===== config.mk =====
export PLATFORM = asap7
export DESIGN_NAME = moore_seq_detector
export DESIGN_NICKNAME = d
export VERILOG_FILES = /design/src/rtl/moore_det_pkg.sv /design/src/rtl/seq_prefix_match.sv /design/src/rtl/moore_seq_detector.sv
export SDC_FILE = /design/constraint.sdc
export NUM_CORES = 1
export LEC_CHECK = 0
export BUFFER_PORTS_ARGS = -buffer_cell BUFx2_ASAP7_75t_R
export CORE_ASPECT_RATIO = 1.2
export CORE_UTILIZATION = 41
export CORNER = TC
export CTS_BUF_LIST = BUFx16f_ASAP7_75t_R
export CTS_CLUSTER_SIZE = 10
export DETAILED_ROUTE_END_ITERATION = 8
export PLACE_DENSITY = 0.7
export SYNTH_ARGS = -nofsm -noshare
export SYNTH_HDL_FRONTEND = slang
export SYNTH_HIERARCHICAL = 1
export SYNTH_MINIMUM_KEEP_SIZE = 0
export SYNTH_SLANG_ARGS = --single-unit
export TNS_END_PERCENT = 5

===== constraint.sdc =====
# times in ps, capacitances in fF
create_clock -name clk -period 524 [get_ports clk]
set_clock_uncertainty 20 [all_clocks]
set_input_delay 78.6 -clock clk [delete_from_list [all_inputs] [get_ports clk]]
set_output_delay 78.6 -clock clk [all_outputs]
set_load 1 [all_outputs]

===== src/rtl/moore_det_pkg.sv =====
// Shared constants and helpers for the Moore sequence detector.
package moore_det_pkg;

  localparam int unsigned PAT_W_MIN = 2;
  localparam int unsigned PAT_W_MAX = 8;
  localparam int unsigned CNT_W_MIN = 1;
  localparam int unsigned CNT_W_MAX = 16;

  // Bits needed to hold a prefix length in 0..pat_w.
  function automatic int unsigned len_w(input int unsigned pat_w);
    return $clog2(pat_w + 1);
  endfunction

endpackage


===== src/rtl/seq_prefix_match.sv =====
// Longest suffix of (history + x) that equals a prefix of the pattern.
module seq_prefix_match
  import moore_det_pkg::*;
#(
  parameter int unsigned PAT_W = 4,
  localparam int unsigned LW = len_w(PAT_W)
) (
  input  logic [PAT_W-1:0] pat,
  input  logic [PAT_W-2:0] hist,
  input  logic [LW-1:0]    hist_len,
  input  logic             x,
  output logic [LW-1:0]    match_len_c
);

  // seq[0] is the newest bit, so a k-bit candidate is seq[k-1:0] read MSB-first.
  logic [PAT_W-1:0] seq;
  logic [PAT_W-1:0] mask;

  assign seq = {hist, x};

  always_comb begin
    match_len_c = '0;
    mask        = '0;
    for (int unsigned k = 1; k <= PAT_W; k++) begin
      if (k <= 32'(hist_len) + 32'd1) begin
        mask = PAT_W'((32'd1 << k) - 32'd1);
        if ((seq & mask) == (pat >> (PAT_W - k))) begin
          match_len_c = LW'(k);
        end
      end
    end
  end

endmodule


===== src/rtl/moore_seq_detector.sv =====
// Programmable serial pattern detector; state is the matched prefix length.
module moore_seq_detector
  import moore_det_pkg::*;
#(
  parameter int unsigned PAT_W = 4,
  parameter int unsigned CNT_W = 8
) (
  input  logic             clk,
  input  logic             rst_n,
  input  logic             en,
  input  logic             x,
  input  logic             load,
  input  logic [PAT_W-1:0] pat_in,
  input  logic             overlap,
  output logic             y1,
  output logic             y2,
  output logic [CNT_W-1:0] match_cnt,
  output logic             cnt_sat
);

  localparam int unsigned LW = len_w(PAT_W);
  localparam logic [LW-1:0] L_MATCH = LW'(PAT_W);
  localparam logic [LW-1:0] L_ARMED = LW'(PAT_W - 1);

  if (PAT_W < PAT_W_MIN || PAT_W > PAT_W_MAX) begin : g_bad_pat_w
    $error("moore_seq_detector: PAT_W out of range 2..8");
  end
  if (CNT_W < CNT_W_MIN || CNT_W > CNT_W_MAX) begin : g_bad_cnt_w
    $error("moore_seq_detector: CNT_W out of range 1..16");
  end

  logic [PAT_W-1:0] pat_q, pat_nxt;
  logic [PAT_W-2:0] hist_q, hist_nxt;
  logic [LW-1:0]    len_q, len_nxt;
  logic [LW-1:0]    eff_len;
  logic [LW-1:0]    match_len_c;
  logic [CNT_W-1:0] cnt_nxt;

  // Leaving MATCH without overlap restarts from an empty history.
  assign eff_len = (len_q == L_MATCH && !overlap) ? '0 : len_q;

  seq_prefix_match #(.PAT_W(PAT_W)) u_match (
    .pat         (pat_q),
    .hist        (hist_q),
    .hist_len    (eff_len),
    .x           (x),
    .match_len_c (match_len_c)
  );

  always_ff @(posedge clk or negedge rst_n) begin
    if (!rst_n) begin
      pat_q     <= '1;
      hist_q    <= '0;
      len_q     <= '0;
      match_cnt <= '0;
      y1        <= 1'b0;
      y2        <= 1'b0;
      cnt_sat   <= 1'b0;
    end else begin
      pat_q     <= pat_nxt;
      hist_q    <= hist_nxt;
      len_q     <= len_nxt;
      match_cnt <= cnt_nxt;
      y1        <= (len_nxt == L_MATCH);
      y2        <= (len_nxt == L_ARMED);
      cnt_sat   <= &cnt_nxt;
    end
  end

  // Load takes priority over sampling; otherwise advance only when enabled.
  always_comb begin
    pat_nxt  = pat_q;
    hist_nxt = hist_q;
    len_nxt  = len_q;
    cnt_nxt  = match_cnt;
    if (load) begin
      pat_nxt  = pat_in;
      hist_nxt = '0;
      len_nxt  = '0;
      cnt_nxt  = '0;
    end else if (en) begin
      len_nxt  = match_len_c;
      hist_nxt = (PAT_W - 1)'({hist_q, x});
      if (match_len_c == L_MATCH && !(&match_cnt)) begin
        cnt_nxt = match_cnt + CNT_W'(1);
      end
    end
  end

endmodule

Word level (Yosys, flattened, before mapping)
Index checks and enable logic that the tools add are counted.
- $add $sub $neg: 2
- $lt $le $gt $ge: 4
- eq/ne operators: 8
- muxes and demuxes: 16
- reduce and logical (&&, ||, !) cells: 7
- operators with widths (operator ; count):
    2-bit by 32-bit <= comparator with 1-bit output (first input constant) ; 2
    3-bit two-way mux ; 11
    1-bit by 32-bit <= comparator with 1-bit output (first input constant) ; 1
    3-bit by 32-bit <= comparator with 1-bit output (first input constant) ; 1
    8-bit two-way mux ; 3
    8-bit AND reduction ; 2
    3-bit equality test (second input constant) ; 3
    8-bit by 1-bit adder with 8-bit output (second input constant) ; 1
    3-bit by 1-bit adder with 4-bit output (second input constant) ; 1
    4-bit equality test ; 1
    3-bit by 2-bit equality test with 1-bit output (second input constant) ; 1
    3-bit equality test ; 1
    2-bit equality test ; 1
    1-bit logical AND ; 2
    1-bit zero test ; 2
    1-bit two-way mux ; 2
    2-bit nonzero test ; 1
    1-bit equality test ; 1
- register bits: 21
- output and inout bits: 11

Longest topological paths before layout
Gate-level depths: netlist (run 1).
- word-level depth: 18
- depth in mapped cells: 11
- depth with buffers taken out: 10

Modules after synthesis
The synthesis (run 1) kept the hierarchy.
- modules (own cells, without submodules) (module ; times used ; cells an instance ; area an instance (um2)):
    moore_seq_detector ; 1 ; 108 ; 15.163
    seq_prefix_match ; 1 ; 20 ; 2.843

Worst setup path before layout (run 1)
Ideal clock, no wire load.
- kind: reg2reg
- start: register len_q[0]
- end: register cnt_sat
- setup time: 21.7 ps
- data arrival time: 367.8 ps
- required time: 482.3 ps
- slack: 114.5 ps
- cell stages (with the launch flop): 12
- path buffers: 1
- clock period less this slack: 409.5 ps
- path through: DFFASRHQNx1 -> INVx1 -> OR3x1 -> AND2x2 -> AO21x1 -> AND5x2 -> AOI21x1 -> OR5x1 -> BUFx3 -> OR4x1 -> XNOR2x1 -> AND4x2
- RTL lines (item ; RTL line ; source):
    start, declared ; moore_seq_detector.sv:34 ; logic [LW-1:0] len_q, len_nxt;
    start signal, assigned ; moore_seq_detector.sv:62 ; len_q <= len_nxt;
    3-bit equality test ; moore_seq_detector.sv:40 ; assign eff_len = (len_q == L_MATCH && !overlap) ? '0 : len_q;
    1-bit logical AND ; moore_seq_detector.sv:40 ;
    3-bit two-way mux * ; moore_seq_detector.sv:40 ;
    named net eff_len[0] ; moore_seq_detector.sv:35 ; logic [LW-1:0] eff_len;
    3-bit by 1-bit adder with 4-bit output * ; seq_prefix_match.sv:25 ; if (k <= 32'(hist_len) + 32'd1) begin
    2-bit by 32-bit <= comparator with 1-bit output ; seq_prefix_match.sv:25 ;
    3-bit two-way mux ; seq_prefix_match.sv:25 ;
    3-bit two-way mux ; seq_prefix_match.sv:27 ; if ((seq & mask) == (pat >> (PAT_W - k))) begin
    [2 not listed] ; n/a ;
    3-bit two-way mux * ; seq_prefix_match.sv:25 ;
    named net match_len_c[2] ; moore_seq_detector.sv:36 ; logic [LW-1:0] match_len_c;
    3-bit equality test * ; moore_seq_detector.sv:84 ; if (match_len_c == L_MATCH && !(&match_cnt)) begin
    1-bit logical AND * ; moore_seq_detector.sv:84 ;
    8-bit two-way mux * ; moore_seq_detector.sv:84 ;
    8-bit two-way mux * ; moore_seq_detector.sv:81 ; end else if (en) begin
    8-bit two-way mux * ; moore_seq_detector.sv:76 ; if (load) begin
    8-bit AND reduction * ; moore_seq_detector.sv:66 ; cnt_sat <= &cnt_nxt;
    end signal, assigned ; moore_seq_detector.sv:66 ;
    end, declared ; moore_seq_detector.sv:18 ; output logic cnt_sat
The timed path passes the listed nets; every way through them passes the cells marked *.
A chain may end at the register's enable or synchronous reset.

Final worst setup path (run 1)
Ends and elaborated chain as after synthesis.

==> results.yml, run 1 <==
synthesis:
  syn_area_per_cell_sq_um: 0.141
  synth_cells: 128
  async_flop_share_pct: 100
  seq_area_frac_synth_pct: 44.2
  synth_top_area_cell: "DFFASRHQNx1"
  synth_commonest_cells: "INVx1, DFFASRHQNx1, NAND2x1, AND2x2"
  synth_ff_type: "DFFASRHQNx1"
  syn_area_sq_um: 18.0
  synth.ff_latch_count: 21
  synth_top_area_share_pct: 44.2
  synth_cell_type_count: 29
  synth_area_leaders: "DFFASRHQNx1, INVx1, XNOR2x2, NAND2x1, AND2x2"
  ys_warn_count: 33
  yosysMostFrequentCell: "INVx1"
placed_design:
  dp_hpwl_microns: 243
  portBuffers: 20
  placed_area_sq_um: 21.5
  gp_congestion: 0.484
  place_ws_ps: 88.1
clock_tree:
  clk_pin_slew_ps: 10
  cts_hold_buf: 0
  cts_resized: 0
  cts_root_buf: "BUFx16f"
  clock-sinks: 21
  postCtsSetupRepairBufs: 0
  cts.path.max_buffers: 2
  cts_made_buffers: 3
  cts_max_level: 1
  clock_latency_ps: 36
  cts_tree: "done"
global_routing:
  grt_pass1_wl_microns: 522
  grt_overflow_total: 0
  track_usage_pct: 5.37
  grt_pass1_vias: 1158
  grt_start_max_net_pins: 22
worst_hold_path:
  hold_class: "input port to asynchronous set/reset pin"
power_and_ir_drop:
  ir_worst_vdd_v: 0.00160
  pwr-share-seq_pct: 30.1
  pwr-share-comb_pct: 17.8
  p_leak_nw: 15.6
  p_sw_share_pct: 26.5
  p_sw_w: 0.0000293
  internal_power_w: 0.0000814
  power.density_nw_per_um2: 4910
  clkPwrFrac_pct: 52.1
outcome:
  status: "complete, no violations"
detailed_routing:
  drc: 0
  wl_per_cell_microns: 1.42
  dr.pass1.iters: 2
  vias_per_cell: 5.50
  final_antenna_net_count: 0
  drt_iter0_drc: 13
  drt-total-wl_microns: 312
  vias: 1211
floorplanning:
  die-height_microns: 9.26
  start_util_pct: 42.8
  rows: 26
  ioPinCount: 21
  coreArea_sq_um: 42.1
  die_w_microns: 8.05
  die_area_sq_um: 74.5
sta:
  period_needed_ps: 430
  maxSlewViolCount: 0
  slew_headroom_pct: 63.4
  min_period_over_period_pct: 82.1
  rsz0062_at_grt: "no"
  finalHoldViolations: 0
  setup_tns_ps: 0
  fmax_ghz: 2.32
  worst_slack_ps: 93.6
  worst_slew_pin_slew_ps: 117
  finalSetupViolations: 0
setup_path:
  crit_arrival_ps: 428
  setup.worst_path.start_class: "register"
  critPathKind: "register to register"
  cp-end-kind: "register"
  cp_max_fo: 6
  worst_ep_required_time_ps: 522
layout:
  syn2layout_area_growth_pct: 25.3
  design_area_sq_um: 22.6
  nNetsFinal: 179
  n_antenna_cell: 0
  fillers: 221
  drive_gt1_share_pct: 32.1
job:
  drv_cap: 0
per-stage QoR:
step / hold slack, ps / util (%) / std cells / power (W)
floorplan: 31.9 / - / 148 / 0.0000493
detailed placement: 49.9 / 51.2 / 216 / 0.0000534
global placement: 49.4 / 51.2 / 216 / 0.0000531
CTS: 38.1 / 53.6 / 220 / 0.000111
global route: 39.2 / 53.6 / 220 / 0.000113
finish: 35.8 / 53.6 / 220 / 0.000111
cell families after synthesis:
family	Yosys count	synth area share, %
flip-flops	21	44.2
AND/OR/NAND/NOR	43	23.9
other	1	0.243
buffers and inverters	30	8.02
AO/OA/AOI/OAI	21	12.7
XOR/XNOR	12	10.9
flip-flops by register name, summed over array words and instances, names as in the netlist:
| signal | cells |
|---|---|
| hist_q | 3 |
| len_q | 3 |
| y2 | 1 |
| y1 | 1 |
| cnt_sat | 1 |
| match_cnt | 8 |
| pat_q | 4 |
layer usage:
layer	GRT usage, %	wire [microns]
M7	0	0
M2	10.8	110
M4	1.53	20
M3	11.5	165
M6	0	0
M5	2.18	15
worst paths after layout:
check | start | to | slack, ps | cells past startpoint
worst max-delay path | len_q[0] | cnt_sat | 94 | 10
worst min-delay path | rst_n | hist_q[2] | 36 | 1
worst max register to register | len_q[0] | cnt_sat | 94 | 10
worst min register to register | pat_q[0] | pat_q[0] | 50 | 2
max in group asynchronous | rst_n | pat_q[0] | 397 | 1
min in group clk | pat_in[0] | pat_q[0] | 46 | 2
power groups by stage:
stage	Combinational (W)	Clock [W]	Sequential (W)
floorplan	0.0000156	0	0.0000338
global placement	0.0000192	0	0.0000339
detailed placement	0.0000195	0	0.0000339
CTS	0.0000197	0.0000582	0.0000334
global route	0.0000207	0.0000591	0.0000334
finish	0.0000197	0.0000577	0.0000333
layout make-up:
class | count | area (sq um) | share of cell area (%)
Clock buffer | 3 | 0.962 | 4.27
Sequential cell | 21 | 7.96 | 35.3
Timing Repair Buffer | 20 | 1.46 | 6.46
Tie cell | 21 | 0.919 | 4.07
Clock inverter | 1 | 0.0437 | 0.194
Tap cell | 52 | 1.52 | 6.72
Inverter | 26 | 1.14 | 5.04
Multi-Input combinational cell | 76 | 8.56 | 37.9
cell usage in the layout, fill, tap and decap left out, types with 4 or more instances in the layout:
cell and n:
OA211x2 6, NOR2x1 4, TIEHIx1 21, BUFx2 20, OR3x1 5, AO21x1 5
OR4x1 6, INVx1 27, AND2x2 8, DFFASRHQNx1 21, XNOR2x2 6, NAND2x1 9
worst max-delay path, cell delays in order, from the launching register on:
cell and delay (ps):
DFFASRHQNx1 63, INVx1 21, OR3x1 19, AND2x2 23
AO21x1 20, AND5x2 46, AOI21x1 16, OR5x1 67
OR4x1 56, XNOR2x1 22, AND4x2 36
Power figures use the tool's default switching activity.
==> run 2, diff against run 1 <==
- clock period: 524 -> 450 ps (I/O delays scaled with it)
==> results.yml, run 2 (synthesis gave the netlist of run 1 again) <==
sta:
  rsz0062_at_grt: "no"
  period_needed_ps: 406
  setup_tns_ps: 0
  finalSetupViolations: 0
  slew_headroom_pct: 63.7
  worst_slew_pin_slew_ps: 116
  min_period_over_period_pct: 90.1
  fmax_ghz: 2.47
  finalHoldViolations: 0
  maxSlewViolCount: 0
setup_path:
  critPathKind: "register to register"
  crit_arrival_ps: 405
  cp-end-kind: "register"
  r2r-start: "len_q[0]"
  setup.worst_path.start_class: "register"
  worst_ep_required_time_ps: 449
  crit_start: "len_q[0]"
  cp_max_fo: 3
job:
  drv_cap: 0
layout:
  syn2layout_area_growth_pct: 25.8
  regMostFlops: "match_cnt"
  design_area_sq_um: 22.7
  layout_common_cells: "INVx1, DFFASRHQNx1, TIEHIx1"
  nNetsFinal: 180
  n_antenna_cell: 0
  largest_reg_flops: 8
  drive_gt1_share_pct: 33.1
  fin_cells: 221
  fillers: 223
  final_common_cell: "INVx1"
  largestRegisters: "match_cnt x8, pat_q x4"
clock_tree:
  cts_root_buf: "BUFx16f"
  cts_max_level: 1
  clk_pin_slew_ps: 10
  clock_latency_ps: 36
  clock-sinks: 21
  cts.path.max_buffers: 2
  cts_resized: 0
  cts_tree: "done"
  cts_made_buffers: 3
  cts_hold_buf: 0
  postCtsSetupRepairBufs: 0
global_routing:
  grt_start_max_net_pins: 22
  grt_pass1_vias: 1166
  grt_pass1_wl_microns: 519
  track_usage_pct: 5.41
  grt_overflow_total: 0
detailed_routing:
  wl_per_cell_microns: 1.40
  vias_per_cell: 5.35
  dr.pass1.iters: 3
  m3_length_microns: 163
  drt-total-wl_microns: 310
  drt_iter0_drc: 40
  final_antenna_net_count: 0
  drc: 0
  drt-m2-wl_microns: 110
  vias: 1183
  wl_m4_microns: 23
placed_design:
  dp_hpwl_microns: 238
  placed_area_sq_um: 21.6
  gp_congestion: 0.484
  dp.cells: 217
  portBuffers: 20
floorplanning:
  coreArea_sq_um: 42.1
  die_area_sq_um: 74.5
  ioPinCount: 21
  rows: 26
  die-height_microns: 9.26
  start_util_pct: 42.8
  die_w_microns: 8.05
worst_hold_path:
  hold_class: "input port to asynchronous set/reset pin"
power_and_ir_drop:
  power.density_nw_per_um2: 5730
  p_leak_nw: 15.9
  finalPower_w: 0.000130
  ir_worst_vdd_v: 0.00172
outcome:
  status: "complete, no violations"
[run 2: worst paths after layout]
kind | endpoint | slack [ps] | cells past startpoint
worst max-delay path | cnt_sat | 44 | 10
worst min-delay path | hist_q[1] | 24 | 1
worst max register to register | cnt_sat | 44 | 10
max in group asynchronous | pat_q[0] | 330 | 1
worst min register to register | pat_q[0] | 50 | 2
min in group clk | pat_q[0] | 35 | 2
[run 2: per-layer routing]
| metal | part of all wire, % | global-route usage (%) |
|---|---|---|
| M2 | 35 | 11.1 |
| M3 | 53 | 11.5 |
| M4 | 7.4 | 1.75 |
| M5 | 3.9 | 2.01 |
| M6 | 0 | 0 |
| M7 | 0 | 0 |
[run 2: critical path, stage by stage (launching register included)]
cell	delay (ps)
DFFASRHQNx1	62
INVx1	21
OR3x1	21
AND2x2	24
AO21x1	19
AND5x2	46
AOI21x1	16
OR5x1	51
OR4x1	52
XNOR2x1	21
AND4x2	35
[run 2: power by group]
part / internal [W] / total [W] / switching, W
Clock: 0.0000468 / 0.0000683 / 0.0000215
Sequential: 0.0000377 / 0.0000388 / 0.00000114
Combinational: 0.0000105 / 0.0000228 / 0.0000123
Total: 0.0000949 / 0.000130 / 0.0000349
[run 2: cell type report]
type / count / area [sq um] / area share, %
repair buffers: 21 / 1.55 / 6.82
inverters: 26 / 1.14 / 5.02
well taps: 52 / 1.52 / 6.69
clock buffers: 3 / 0.962 / 4.25
clock inverters: 1 / 0.0583 / 0.257
tie cells: 21 / 0.919 / 4.05
multi-input cells: 76 / 8.56 / 37.8
flip-flops and latches: 21 / 7.96 / 35.1
[run 2: per-stage QoR]
step	setup WS [ps]	hold slack [ps]	utilization [%]
after floorplan	40.5	20.8	-
after global placement	49.2	49.3	51.4
after detailed placement	43.3	51.3	51.4
after CTS	45.0	27.3	53.8
after global routing	31.0	28.1	53.8
final	44.4	24.5	53.8
